===== config.mk =====
export PLATFORM = asap7
export DESIGN_NAME = player_manager
export DESIGN_NICKNAME = d
export VERILOG_FILES = /design/src/rtl/player_manager.sv
export SDC_FILE = /design/constraint.sdc
export NUM_CORES = 1
export LEC_CHECK = 0
export BUFFER_PORTS_ARGS = -buffer_cell BUFx3_ASAP7_75t_R
export CAP_MARGIN = 10
export CORE_ASPECT_RATIO = 1.2
export CORE_UTILIZATION = 53
export CORNER = TC
export CTS_CLUSTER_DIAMETER = 30
export CTS_CLUSTER_SIZE = 24
export DETAILED_ROUTE_END_ITERATION = 7
export GPL_TIMING_DRIVEN = 1
export HOLD_SLACK_MARGIN = 3.0
export PLACE_DENSITY = 0.86
export SYNTH_ARGS = -nofsm -noshare
export SYNTH_HDL_FRONTEND = slang
export SYNTH_SLANG_ARGS = --single-unit

===== constraint.sdc =====
# times in ps, capacitances in fF
create_clock -name clk -period 405 [get_ports clk]
set_clock_uncertainty 10 [all_clocks]
set_input_delay 20.25 -clock clk [delete_from_list [all_inputs] [get_ports clk]]
set_output_delay 20.25 -clock clk [all_outputs]
set_load 10 [all_outputs]

===== src/rtl/player_manager.sv =====
// player_manager: turns joystick moves and presses into a player column, a
// player colour and a single bullet in flight. It also decodes the player
// display row.
module player_manager #(
  parameter int unsigned START_COL        = 3,
  parameter int unsigned BULLET_START_ROW = 6,
  parameter int unsigned TOP_ROW          = 1
) (
  input  logic        clk,
  input  logic        rst,
  input  logic        en,
  input  logic        tick,
  input  logic [3:0]  jstk_pos,
  input  logic        jstk_press,
  input  logic        hit,
  output logic [39:0] player_row,
  output logic [2:0]  player_col,
  output logic [1:0]  player_color,
  output logic        bullet_valid,
  output logic [2:0]  bullet_x,
  output logic [2:0]  bullet_y,
  output logic [4:0]  bullet_code,
  output logic        shot_fire
);

  localparam int unsigned COL_W     = 3;
  localparam int unsigned ROW_W     = 3;
  localparam int unsigned CLR_W     = 2;
  localparam int unsigned IMG_W     = 5;
  localparam int unsigned NUM_CELLS = 8;
  localparam int unsigned NUM_CLR   = 3;

  localparam logic [COL_W-1:0] MAX_COL     = COL_W'(NUM_CELLS - 1);
  localparam logic [CLR_W-1:0] MAX_CLR     = CLR_W'(NUM_CLR - 1);
  localparam logic [IMG_W-1:0] BULLET_BASE = IMG_W'(13);
  localparam logic [IMG_W-1:0] PLAYER_BASE = IMG_W'(10);
  localparam logic [IMG_W-1:0] DARK_IMG    = IMG_W'(31);

  typedef enum logic {
    S_IDLE   = 1'b0,
    S_FLIGHT = 1'b1
  } state_t;

  state_t state, state_nxt;

  logic up_prev, down_prev, left_prev, right_prev, press_prev;
  logic up_edge, down_edge, left_edge, right_edge, press_edge;

  logic [COL_W-1:0] col_nxt;
  logic [CLR_W-1:0] color_nxt;
  logic [COL_W-1:0] bx_nxt;
  logic [ROW_W-1:0] by_nxt;
  logic [IMG_W-1:0] code_nxt;
  logic             fire_nxt;

  // Rising-edge qualification; history is kept even while disabled.
  always_comb begin
    up_edge    = en & jstk_pos[3] & ~up_prev;
    down_edge  = en & jstk_pos[2] & ~down_prev;
    left_edge  = en & jstk_pos[1] & ~left_prev;
    right_edge = en & jstk_pos[0] & ~right_prev;
    press_edge = en & jstk_press   & ~press_prev;
  end

  // Edge-detect history; resets high so held buttons do not act after reset.
  always_ff @(posedge clk) begin
    if (rst) begin
      up_prev    <= 1'b1;
      down_prev  <= 1'b1;
      left_prev  <= 1'b1;
      right_prev <= 1'b1;
      press_prev <= 1'b1;
    end else begin
      up_prev    <= jstk_pos[3];
      down_prev  <= jstk_pos[2];
      left_prev  <= jstk_pos[1];
      right_prev <= jstk_pos[0];
      press_prev <= jstk_press;
    end
  end

  // Next-state for movement, colour and the bullet life cycle.
  always_comb begin
    state_nxt = state;
    col_nxt   = player_col;
    color_nxt = player_color;
    bx_nxt    = bullet_x;
    by_nxt    = bullet_y;
    code_nxt  = bullet_code;
    fire_nxt  = 1'b0;

    // Opposing edges in the same cycle cancel.
    if (left_edge && !right_edge && player_col != '0) begin
      col_nxt = player_col - COL_W'(1);
    end else if (right_edge && !left_edge && player_col != MAX_COL) begin
      col_nxt = player_col + COL_W'(1);
    end

    if (up_edge && !down_edge) begin
      color_nxt = (player_color == MAX_CLR) ? '0 : player_color + CLR_W'(1);
    end else if (down_edge && !up_edge) begin
      color_nxt = (player_color == '0) ? MAX_CLR : player_color - CLR_W'(1);
    end

    if (!en) begin
      state_nxt = S_IDLE;
    end else begin
      unique case (state)
        S_IDLE: begin
          // Launch uses column and colour as they were before this cycle.
          if (press_edge) begin
            state_nxt = S_FLIGHT;
            bx_nxt    = player_col;
            by_nxt    = ROW_W'(BULLET_START_ROW);
            code_nxt  = BULLET_BASE + IMG_W'(player_color);
            fire_nxt  = 1'b1;
          end
        end
        S_FLIGHT: begin
          if (hit) begin
            state_nxt = S_IDLE;
          end else if (tick) begin
            if (bullet_y > ROW_W'(TOP_ROW)) begin
              by_nxt = bullet_y - ROW_W'(1);
            end else begin
              state_nxt = S_IDLE;
            end
          end
        end
        default: state_nxt = S_IDLE;
      endcase
    end
  end

  // State and output registers.
  always_ff @(posedge clk) begin
    if (rst) begin
      state        <= S_IDLE;
      player_col   <= COL_W'(START_COL);
      player_color <= '0;
      bullet_valid <= 1'b0;
      bullet_x     <= '0;
      bullet_y     <= '0;
      bullet_code  <= BULLET_BASE;
      shot_fire    <= 1'b0;
    end else begin
      state        <= state_nxt;
      player_col   <= col_nxt;
      player_color <= color_nxt;
      bullet_valid <= (state_nxt == S_FLIGHT);
      bullet_x     <= bx_nxt;
      bullet_y     <= by_nxt;
      bullet_code  <= code_nxt;
      shot_fire    <= fire_nxt;
    end
  end

  // Player row decode: player image at its column, dark elsewhere.
  always_comb begin
    player_row = '0;
    for (int i = 0; i < int'(NUM_CELLS); i++) begin
      player_row[(int'(NUM_CELLS) - 1 - i) * int'(IMG_W) +: IMG_W] =
        (player_col == COL_W'(i)) ? (PLAYER_BASE + IMG_W'(player_color)) : DARK_IMG;
    end
  end

endmodule

# == After elaboration in Yosys (flattened, before gate mapping) ==
# Cells that the tools add are included.
# Widths: inputs -> output; s select.
# totals
reg_bits,23
input_bits,10
out_inout_bits,58
word_cells,93
# classes
addsub,7
magnitude_cmp,1
eq_ne,13
mux,24
bitwise,17
n_reduce_logical,19
# ops
cell,count
$mux 5,8
$mux 3,6
$eq 3x3->1 const B,4
$add 4x2->5 const A,2
$and 1x1->1,10
$mux 2,4
$not 1->1,7
$eq 3x2->1 const B,2
$logic_and 1x1->1,6
$ne 2x2->1 const B,3
$pmux 3 s2,1
$sub 3x1->3 const B,2
$reduce_and 5->1,1
$logic_not 1->1,4
$mux 1,4
$reduce_bool 2->1,2
$add 3x1->3 const B,1
$eq 3x1->1 const B,1
$gt 3x1->1 const B,1
$logic_not 3->1,1
$ne 3x3->1 const B,1
$reduce_and 3->1,1
$reduce_bool 3->1,1
$reduce_or 3->1,1
other kinds (7),7

# == Depth between registers and ports, before layout ==
# Gate-level depths: netlist of the first run.
# depth
ltp_word,7
depth_mapped,6

# == Worst setup path before layout of the first run ==
# Ideal clock, no wire load.
# synth_path
path_kind,reg-to-output
from,reg player_col[2]
to,out player_row[14]
arrival_ps,256.6
required_time_ps,374.8
setup_slack_ps,118.2
stages_incl_launch_ff,5
cell_sequence,DFFHQNx1 -> BUFx2 -> INVx1 -> AND3x1 -> INVx1
# synth_between
elab_chain_cells,2
# synth_rtl
element,line,source
from (decl),17,"output logic [2:0] player_col,"
from (signal assigned),139,player_col <= COL_W'(START_COL);
from (signal assigned),148,player_col <= col_nxt;
$eq 3x3->1,163,(player_col == COL_W'(i)) ? (PLAYER_BASE + IMG_W'(player_color)) : DARK_IMG;
$mux 5,163,
to (decl),16,"output logic [39:0] player_row,"
# Every way passes these cells.

# == Worst setup path in the final report of the first run ==
# layout_path
from,reg player_col[0]
to,out player_row[10]
# The elaborated chain is that of the path after synthesis.

==> results of run 1 <==
[worst paths after layout]
path / endpoint / start / cells after the start
hold / removal: state$_SDFF_PP0_ / hit / 4
setup / recovery: player_row[10] / player_col[0]$_SDFFE_PP1P_ / 4
setup reg to reg: player_col[0]$_SDFFE_PP1P_ / player_col[0]$_SDFFE_PP1P_ / 5
hold reg to reg: bullet_code[4]$_SDFFE_PP0P_ / bullet_code[4]$_SDFFE_PP0P_ / 2
[cells by family after synthesis]
logic type / share of synthesized area [%]
and+or+nand+nor: 33.8
buffers and inverters: 13.4
DFF: 30.3
AOI/OAI and AO/OA: 22.3
other: 0.207
[state kept, by name (all words and copies together), names as in the netlist]
signal and cells:
player_color 2, up_prev 1, down_prev 1, right_prev 1, player_col 3, left_prev 1
state 1, shot_fire 1, bullet_x 3, bullet_code 4, press_prev 1, bullet_y 3
[cells in the mapped netlist, types with 2 or more instances]
cell / n
AOI221x1_ASAP7_75t_R: 2
NOR2x1_ASAP7_75t_R: 5
NAND2x1_ASAP7_75t_R: 24
OA21x2_ASAP7_75t_R: 7
AO21x1_ASAP7_75t_R: 11
INVx2_ASAP7_75t_R: 2
AO32x1_ASAP7_75t_R: 2
DFFHQNx1_ASAP7_75t_R: 22
BUFx6f_ASAP7_75t_R: 2
OA211x2_ASAP7_75t_R: 5
AND4x1_ASAP7_75t_R: 3
AOI21x1_ASAP7_75t_R: 4
OAI21x1_ASAP7_75t_R: 2
AND2x2_ASAP7_75t_R: 9
AND3x1_ASAP7_75t_R: 10
OR3x1_ASAP7_75t_R: 11
AND5x1_ASAP7_75t_R: 3
OR2x2_ASAP7_75t_R: 8
INVx1_ASAP7_75t_R: 27
AOI211x1_ASAP7_75t_R: 2
BUFx2_ASAP7_75t_R: 16
AO31x2_ASAP7_75t_R: 2
[layer usage]
layer,vias to the layer above,GRT usage [%],part of all wire (%)
M5,0,3.24,8.6
M3,114,18.9,50
M2,946,16.5,31
M6,0,0,0
M4,50,2.56,9.7
M7,-,0,0
M1,739,-,-
[stage by stage]
step	std cells	power, W	worst slack [ps]	util (%)
after floorplan	194	0.000121	118	-
after global placement	285	0.000131	138	68.9
after detailed placement	285	0.000132	140	68.9
after CTS	305	0.000161	84.2	72.7
after global routing	305	0.000165	72.6	72.7
final	305	0.000161	84.5	72.7
[tightest hold or removal path: cells and delay by family]
family,cells,cell delay [ps]
buf+inv,2,19
simple gates,1,14
compound gates,1,29
[cell type report]
type	count	share of cell area, %
flip-flops and latches	22	22.8
clock buffers	3	0.779
tie cells	8	1.25
clock inverters	1	0.260
well taps	50	5.19
inverters	29	4.62
multi-input cells	116	42.2
repair buffers	76	22.8
[power by group through the flow]
stage                Clock, W  Sequential [W]  Combinational (W)
global route        0.0000312       0.0000710          0.0000624
finish              0.0000296       0.0000708          0.0000604
floorplan                   0       0.0000713          0.0000498
detailed placement          0       0.0000737          0.0000579
global placement            0       0.0000736          0.0000577
CTS                 0.0000296       0.0000708          0.0000605
[timing repair]
item,in CTS,in global routing
hold buffers,16,0
endpoints found under the hold margin,15,0
gates resized for setup,0,0
==> summary.txt, run 1 <==
Outcome
  • Status: finished, final reports clean

Yosys
  • Synth warn: 1
  • Instance count of the mapped netlist: 187
  • Synthesized flop and latch total: 22
  • Cells taking the most area after synthesis: DFFHQNx1_ASAP7_75t_R, NAND2x1_ASAP7_75t_R, INVx1_ASAP7_75t_R, BUFx2_ASAP7_75t_R, AO21x1_ASAP7_75t_R
  • Largest area contributor in the synthesized netlist: DFFHQNx1_ASAP7_75t_R
  • Proportion of netlist area held by the largest area contributor: 30.3%
  • Mean Syn Cell Area: 0.113 sq um
  • Sequential share of the synthesized area: 30.3%
  • Most used flip-flop cell after synthesis: DFFHQNx1_ASAP7_75t_R
  • Post-synth cell types: 30
  • Asr flop ratio synth: 0%
  • Mapped Area: 21.2 sq um

STA
  • Setup repair after global routing missed its margin: false
  • Pins Over Slew Limit: 0
  • Headroom to the max-slew limit: 61.6%
  • Setup TNS: 0 ps
  • Number of failing setup endpoints in the final timing report: 0
  • Timing-limited maximum frequency: 3120 MHz
  • Worst Hold Margin: 4.31 ps
  • Final Hold Violating Endpoints: 0
  • Actual slew at the worst max-slew pin: 123 ps
  • Final clock period utilization by the worst path: 79.1%
  • Period minus WS final: 321 ps

Flow run
  • Number of max-capacitance violations reported: 0

Drt
  • Count of vias placed by the detailed router: 1849
  • Violation count after the first detailed-route iteration: 9
  • Detailed-routing iteration count for the pre-antenna-repair pass: 2
  • Wirelength, routed: 466 um
  • M3 Wirelength: 234 um
  • Routed len/inst: 1.53 um
  • Post-detailed-route count of antenna-violating nets: 0
  • Post-route DRC: 0
  • Routed M2 length: 146 um
  • Number of vias per cell: 6.06
  • M4 wire length: 45 um

Global routing
  • Pin count of the biggest net entering global routing: 16
  • GR Overflow Total: 0
  • Wire length of the first global-routing pass: 774 um
  • Overall global routing resource usage: 8.56%
  • Via count of the first global-routing pass: 1796

Power and ir drop
  • Static power due to leakage: 29.9 nW
  • Internal power: 0.0000944 W
  • Power per cell area: 5730 nW/um^2
  • Switch share: 41.3%
  • IR Drop Worst-Case VDD: 3.47 mV
  • Part of the power in registers: 44.0%
  • Clock share of power: 18.4%
  • NetSw: 0.0000663 W
  • Portion of total power attributed to combinational logic: 37.6%

Layout
  • Commonest non-fill, non-tap cell in the layout: BUFx3_ASAP7_75t_R
  • Number of diodes added for antenna fixing: 0
  • Synthesis-to-layout area growth: 32.7%
  • Fill cell total of the finished layout: 228
  • Ratio of cells with drive above 1 in the final layout: 45.1%
  • Final Cell Area: 28.1 sq um
  • Most frequent cells in the layout: BUFx3_ASAP7_75t_R, INVx1_ASAP7_75t_R, NAND2x1_ASAP7_75t_R
  • Net count reported at finish: 266
  • Register area: 6.42 sq um
  • Area of combinational cells with multiple inputs: 11.9 sq um

Clock network
  • TritonCTS Sinks: 22
  • Maximum level of the CTS H-tree: 1
  • Master cell of the clock root buffer: BUFx2_ASAP7_75t_R
  • Total setup buffers inserted after CTS: 0
  • Clock tree from TritonCTS: built
  • Number of buffers created by CTS: 3
  • Buffers from clock root to sink, at most: 2
  • Clock transition at the registers of the reported paths: 41 ps
  • Clock latency reported for the late side of the worst-skew pair: 49 ps

Placement
  • Final weighted congestion in routability-driven placement: 0.524
  • Cell area after placement: 26.6 sq um
  • Post-DP HPWL: 368 um
  • Count of port buffers added during placement: 59

Critical path
  • CP Buf/Inv Count: 2
  • Crit path max-delay cell type: DFFHQNx1_ASAP7_75t_R
  • Cell-by-cell listing of the critical path: INVx1 > AND3x1 > NAND2x1 > BUFx3
  • Critical Setup Path Class: reg -> out
  • CP max stage delay: 110 ps
  • Worst path required time: 375 ps
  • Critical-path maximum fanout: 15
  • Worst setup EP type: output pin
  • Top Family by Delay on Critical Path: flip-flops
  • Launching element type of the critical path: register
  • Data arrival time of the critical path: 290 ps
  • Setup slack on the worst flop-to-flop path: 139 ps

Floorplan
  • Die area: 69.3 sq um
  • Std-Cell Rows: 25
  • Height of the die: 8.92 um
  • Horiz. Die Dim: 7.77 um
  • Boundary Pins: 68
  • Core box area: 38.6 sq um
  • Initial cell density of the core: 54.8%

Worst hold path
  • Worst hold-check path type: in -> reg
No activity file was read; power rests on OpenSTA's default activity.
==> run 2: changes to the inputs <==
Settings changed: ABC_AREA set to 1, CORE_UTILIZATION 53 to 46, PLACE_DENSITY 0.86 to 0.78.
Clock period 405 ps to 270 ps, I/O delays scaled along.
==> run 2 against run 1 <==
Compared with the run above: clock power rose by 52%; final cell count rose by 15%; global-route usage fell by 1.3 points; worst setup slack got worse by 82 ps; routed wire length rose by 9.0%; die area rose by 22%; register-to-register slack got worse by 110 ps; critical path type unchanged; largest cell class unchanged.
==> summary.txt, run 2 <==
Layout
  • Number of cells in the finished layout apart from fillers: 350
  • Net count reported at finish: 305
  • Most frequent cells in the layout: BUFx3_ASAP7_75t_R, NAND2x1_ASAP7_75t_R, BUFx2_ASAP7_75t_R
  • Synthesis-to-layout area growth: 40.6%
  • Commonest non-fill, non-tap cell in the layout: BUFx3_ASAP7_75t_R
  • Fill cell total of the finished layout: 299
  • Number of diodes added for antenna fixing: 0
  • Register bank with the most flops: bullet_code
  • Max reg flops: 4
  • Final Cell Area: 33.5 sq um
  • Ratio of cells with drive above 1 in the final layout: 50.7%

Yosys
  • Leading post-synthesis cells by instance count: NAND2x1_ASAP7_75t_R, DFFHQNx1_ASAP7_75t_R, INVx1_ASAP7_75t_R
  • Asr flop ratio synth: 0%
  • Mean Syn Cell Area: 0.116 sq um
  • Instance count of the mapped netlist: 206
  • Library cell with the highest instance count after synthesis: NAND2x1_ASAP7_75t_R
  • Synthesized flop and latch total: 22
  • Largest area contributor in the synthesized netlist: DFFHQNx1_ASAP7_75t_R
  • Proportion of netlist area held by the largest area contributor: 26.9%
  • Synth warn: 1
  • Sequential share of the synthesized area: 26.9%
  • Most used flip-flop cell after synthesis: DFFHQNx1_ASAP7_75t_R
  • Post-synth cell types: 31
  • Mapped Area: 23.8 sq um
  • Cells taking the most area after synthesis: DFFHQNx1_ASAP7_75t_R, NAND2x1_ASAP7_75t_R, BUFx2_ASAP7_75t_R, AOI21x1_ASAP7_75t_R, OR4x1_ASAP7_75t_R

Global routing
  • GR Overflow Total: 0
  • M3 routing resource usage after global routing: 14.6%
  • M4 Track Usage GR: 2.08%
  • Most utilized layer in the global route result: M2
  • Global routing usage on M2: 15.4%
  • Via count of the first global-routing pass: 1859
  • Pin count of the biggest net entering global routing: 16
  • Wire length of the first global-routing pass: 812 um
  • Overall global routing resource usage: 7.29%

Critical path
  • Data arrival time of the critical path: 245 ps
  • Worst path required time: 247 ps
  • Library cell appearing most often on the critical path: BUFx6f_ASAP7_75t_R
  • Crit path max-delay cell type: DFFHQNx2_ASAP7_75t_R
  • Cell-by-cell listing of the critical path: INVx2 > BUFx6f > OR4x1 > BUFx6f
  • CP max stage delay: 84 ps
  • Worst reg2reg path depth: 8
  • Reg-to-reg endpoint: player_col[1]$_SDFFE_PP1P_
  • Critical register-to-register path startpoint: player_col[0]$_SDFFE_PP1P_
  • Setup slack on the worst flop-to-flop path: 29 ps
  • Launching element type of the critical path: register
  • Worst setup path end: player_row[32]
  • Critical-path maximum fanout: 10
  • Worst setup EP type: output pin
  • Critical Setup Path Class: reg -> out
  • Worst setup path startpoint: player_col[1]$_SDFFE_PP1P_

Power and ir drop
  • Overall power of the completed layout: 0.000255 W
  • IR Drop Worst-Case VDD: 2.26 mV
  • Static power due to leakage: 38.6 nW
  • Power per cell area: 7610 nW/um^2

Drt
  • M3 Wirelength: 247 um
  • Count of vias placed by the detailed router: 1910
  • Routed len/inst: 1.45 um
  • Post-detailed-route count of antenna-violating nets: 0
  • Detailed-routing iteration count for the pre-antenna-repair pass: 3
  • M4 wire length: 46 um
  • Wirelength, routed: 508 um
  • Routed M2 length: 188 um
  • Post-route DRC: 0
  • Number of vias per cell: 5.46
  • Violation count after the first detailed-route iteration: 25

Clock network
  • Clock tree from TritonCTS: built
  • TritonCTS Sinks: 22
  • Clock transition at the registers of the reported paths: 40 ps
  • Master cell of the clock root buffer: BUFx2_ASAP7_75t_R
  • Buffers from clock root to sink, at most: 2
  • Number of buffers created by CTS: 3
  • Clock latency reported for the late side of the worst-skew pair: 49 ps
  • Maximum level of the CTS H-tree: 1

Floorplan
  • Horiz. Die Dim: 8.57 um
  • Core box area: 49.4 sq um
  • Std-Cell Rows: 28
  • Boundary Pins: 68
  • Initial cell density of the core: 48.3%
  • Die area: 84.7 sq um
  • Height of the die: 9.89 um

Flow run
  • Number of max-capacitance violations reported: 0

STA
  • Pins Over Slew Limit: 0
  • Final Hold Violating Endpoints: 0
  • Headroom to the max-slew limit: 74.6%
  • Worst Hold Margin: 6.41 ps
  • Setup TNS: 0 ps
  • Timing-limited maximum frequency: 3730 MHz
  • Number of failing setup endpoints in the final timing report: 0
  • Period minus WS final: 268 ps
  • Setup repair after global routing missed its margin: true
  • Final clock period utilization by the worst path: 99.3%
  • Actual slew at the worst max-slew pin: 81.2 ps

Placement
  • Final weighted congestion in routability-driven placement: 0.535
  • Cell total after placement: 316
  • Count of port buffers added during placement: 59
  • Post-DP HPWL: 384 um
  • Cell area after placement: 30.0 sq um

Outcome
  • Status: finished, final reports clean

Worst hold path
  • Worst hold-check path type: in -> reg
[run 2: cell types whose count changed in the layout (fill, tap and decap cells not counted), sizes merged, moves of 7 or more]
| cell | change |
|---|---|
| AND3 | -8 |
| AOI21 | +7 |
| BUF | +23 |
| NAND2 | +16 |
| NOR2 | +10 |
| OR4 | +12 |
[run 2: final cells by class]
| cell class | count | area (sq um) | area share, % |
|---|---|---|---|
| timing repair buffer | 99 | 9.19 | 27.4 |
| multi-input combinational | 131 | 14.0 | 41.7 |
| inverter | 30 | 1.59 | 4.74 |
| tap | 56 | 1.63 | 4.87 |
| clock buffer | 3 | 0.219 | 0.653 |
| tie | 8 | 0.350 | 1.04 |
| clock inverter | 1 | 0.0729 | 0.218 |
| sequential | 22 | 6.47 | 19.3 |
[run 2: power breakdown]
group          internal (W)  switching (W)  leakage, nW
Sequential        0.0000995     0.00000357         5.05
Clock             0.0000131      0.0000318        0.281
Combinational     0.0000368      0.0000701         33.3
Total              0.000150       0.000106         38.6
[run 2: worst min path at each step]
stage                     slack [ps]                     to   startpoint  depth (start not counted)
after detailed placement          30  press_prev$_SDFF_PP1_   jstk_press                          2
after CTS                          7   left_prev$_SDFF_PP1_  jstk_pos[1]                          5
after global placement            30  press_prev$_SDFF_PP1_   jstk_press                          2
final                              6   left_prev$_SDFF_PP1_  jstk_pos[1]                          5
after global routing               5   left_prev$_SDFF_PP1_  jstk_pos[1]                          5
after floorplan                   10   left_prev$_SDFF_PP1_  jstk_pos[1]                          2
[run 2: through the flow]
step	utilization [%]	setup slack (ps)
after floorplan	-	9.19
after global placement	60.7	18.9
after detailed placement	60.7	11.8
after CTS	65.7	0.0267
after global routing	67.8	-3.75
final	67.8	2.00
[run 2: repair_timing]
item | 4_1_cts | 5_1_grt
endpoints found under the hold margin | 16 | 0
hold buffers | 22 | 0
setup buffers | 3 | 5
pin swaps | 1 | 3
resized for setup | 12 | 20
setup endpoints to repair | 24 | 19
[run 2: cell families after synthesis]
group | after synthesis | share of synthesized area [%]
and+or+nand+nor | 96 | 41.8
xor gates and xnor gates | 3 | 2.02
other | 1 | 0.183
AOI/OAI and AO/OA | 32 | 14.6
DFF | 22 | 26.9
buffers and inverters | 52 | 14.5
[run 2: layer usage]
metal | part of all wire (%) | vias to the layer above
M1 | - | 808
M2 | 37 | 974
M3 | 49 | 101
M4 | 9.1 | 27
M5 | 5.1 | 0
M6 | 0 | 0
M7 | 0 | -
[run 2: worst max-delay path, delay by kind of cell (launching register included)]
family / cells / cell delay (ps)
flip-flops: 1 / 84
AND/OR/NAND/NOR: 1 / 42
buffers and inverters: 3 / 67
==> run 3: changes to the inputs <==
Settings changed: BUFFER_PORTS_ARGS -buffer_cell BUFx3_ASAP7_75t_R to -buffer_cell BUFx2_ASAP7_75t_R.
==> run 3 against run 2 <==
Compared with the run above: first-iteration DRC count grew 64%; critical path type unchanged; register-to-register slack is essentially flat; largest power group is now sequential cells; clock power fell by 0.9%; via count up 0.68%; combinational power shrank 5%; critical endpoint is now player_row[24]; non-clock buffer count down 5; power decreased by 2.0%; hold slack worse by 0.21 ps; critical path depth is the same.
==> summary.txt, run 3 (same netlist as run 2, synthesis figures left out) <==
Outcome
  • Status: finished, final reports clean

Global routing
  • Global routing usage on M2: 15.8%
  • Most utilized layer in the global route result: M2
  • Overall global routing resource usage: 7.40%
  • GR Overflow Total: 0
  • M3 routing resource usage after global routing: 14.6%
  • M4 Track Usage GR: 2.18%
  • Wire length of the first global-routing pass: 808 um
  • Pin count of the biggest net entering global routing: 16
  • Via count of the first global-routing pass: 1793

Flow run
  • Number of max-capacitance violations reported: 0

STA
  • Setup TNS: 0 ps
  • Final setup margin: 3.42 ps
  • Setup repair after global routing missed its margin: true
  • Pins Over Slew Limit: 0
  • Number of failing setup endpoints in the final timing report: 0
  • Headroom to the max-slew limit: 72.2%
  • Period minus WS final: 267 ps
  • Timing-limited maximum frequency: 3750 MHz
  • Actual slew at the worst max-slew pin: 88.9 ps
  • Final clock period utilization by the worst path: 98.7%
  • Final Hold Violating Endpoints: 0

Placement
  • Final weighted congestion in routability-driven placement: 0.538
  • Cell area after placement: 29.1 sq um
  • Cell total after placement: 317
  • Post-DP HPWL: 390 um
  • Minimum setup slack after placement: 10.4 ps
  • Count of port buffers added during placement: 59

Clock network
  • TritonCTS Sinks: 22
  • Number of buffers created by CTS: 3
  • Master cell of the clock root buffer: BUFx2_ASAP7_75t_R
  • Clock latency reported for the late side of the worst-skew pair: 49 ps
  • Clock transition at the registers of the reported paths: 40 ps
  • Buffers from clock root to sink, at most: 2
  • Clock tree from TritonCTS: built
  • Maximum level of the CTS H-tree: 1

Critical path
  • Top Family by Delay on Critical Path: buffers and inverters
  • CP Buf/Inv Count: 3
  • Cell-by-cell listing of the critical path: BUFx3 > AND2x2 > INVx1 > BUFx2
  • Data arrival time of the critical path: 243 ps
  • Worst path required time: 247 ps
  • Worst setup EP type: output pin
  • Launching element type of the critical path: register
  • Crit path max-delay cell type: DFFHQNx1_ASAP7_75t_R
  • CP max stage delay: 68 ps
  • Critical-path maximum fanout: 14
  • Critical Setup Path Class: reg -> out

Floorplan
  • Core box area: 49.4 sq um
  • Horiz. Die Dim: 8.57 um
  • Std-Cell Rows: 28
  • Height of the die: 9.89 um
  • Initial cell density of the core: 48.3%
  • Die area: 84.7 sq um
  • Boundary Pins: 68

Drt
  • Count of vias placed by the detailed router: 1923
  • Routed len/inst: 1.48 um
  • Post-route DRC: 0
  • Violation count after the first detailed-route iteration: 41
  • Wirelength, routed: 510 um
  • Number of vias per cell: 5.57
  • Detailed-routing iteration count for the pre-antenna-repair pass: 3
  • Post-detailed-route count of antenna-violating nets: 0

Layout
  • Final Cell Area: 32.5 sq um
  • Synthesis-to-layout area growth: 36.4%
  • Number of diodes added for antenna fixing: 0
  • Number of cells in the finished layout apart from fillers: 345
  • Commonest non-fill, non-tap cell in the layout: BUFx2_ASAP7_75t_R
  • Max reg flops: 4
  • Ratio of cells with drive above 1 in the final layout: 49.8%
  • Net count reported at finish: 300
  • Most frequent cells in the layout: BUFx2_ASAP7_75t_R, NAND2x1_ASAP7_75t_R, BUFx3_ASAP7_75t_R
  • Register bank with the most flops: bullet_code

Worst hold path
  • Worst hold-check path type: in -> reg

Power and ir drop
  • IR Drop Worst-Case VDD: 2.26 mV
  • Power per cell area: 7690 nW/um^2
  • Static power due to leakage: 35.8 nW
-- run 3: cell types whose count changed in the layout (fill, tap and decap cells not counted), sizes merged --
cell / change
BUF: -5
-- run 3: worst reg2reg max path, stage by stage (launching register included) --
cell                  delay (ps)
DFFHQNx2_ASAP7_75t_R          87
NAND2x2_ASAP7_75t_R           26
NOR2x2_ASAP7_75t_R            25
INVx4_ASAP7_75t_R             17
NAND2x2_ASAP7_75t_R           16
NAND2x2_ASAP7_75t_R           23
OAI21x1_ASAP7_75t_R           18
NAND2x2_ASAP7_75t_R           14
-- run 3: worst paths after layout --
| check | cells past startpoint | endpoint | startpoint | slack (ps) |
|---|---|---|---|---|
| worst max-delay path | 4 | player_row[24] | player_col[2]$_SDFFE_PP0P_ | 3 |
| worst min-delay path | 5 | state$_SDFF_PP0_ | hit | 6 |
| worst max register to register | 7 | player_col[1]$_SDFFE_PP1P_ | player_col[0]$_SDFFE_PP1P_ | 28 |
| worst min register to register | 2 | bullet_code[0]$_SDFFE_PP1P_ | bullet_code[0]$_SDFFE_PP1P_ | 53 |
-- run 3: repair_timing --
action / in CTS / in global routing
setup buffers: 2 / 3
endpoints found under the setup margin: 27 / 27
pin swaps: 1 / 1
hold buffers: 19 / 0
gates resized for setup: 28 / 29
endpoints found under the hold margin: 16 / 0
-- run 3: power by group --
part / switching [W] / internal [W]
combinational: 0.0000692 / 0.0000328
sequential: 0.00000376 / 0.0000995
clock: 0.0000315 / 0.0000131
total: 0.000104 / 0.000146
-- run 3: cell type report --
cell class | count | area (sq um)
tie cells | 8 | 0.350
clock inverters | 1 | 0.0729
multi-input cells | 131 | 13.9
repair buffers | 94 | 8.25
fillers | 284 | 16.9
clock buffers | 3 | 0.219
inverters | 30 | 1.59
well taps | 56 | 1.63
flip-flops and latches | 22 | 6.47
-- run 3: through the flow --
stage	power, W	hold WS, ps	util, %
floorplan	0.000186	9.79	-
global placement	0.000199	31.7	59.0
detailed placement	0.000199	32.0	59.0
CTS	0.000248	5.65	63.7
global route	0.000258	6.46	65.8
finish	0.000250	6.21	65.8
-- run 3: per-layer routing --
| metal | vias to the layer above | wire, um | part of all wire (%) |
|---|---|---|---|
| M7 | - | 0 | 0 |
| M6 | 0 | 0 | 0 |
| M5 | 0 | 24 | 4.7 |
| M4 | 27 | 42 | 8.2 |
| M3 | 91 | 257 | 50 |
| M2 | 1008 | 186 | 36 |
| M1 | 797 | - | - |
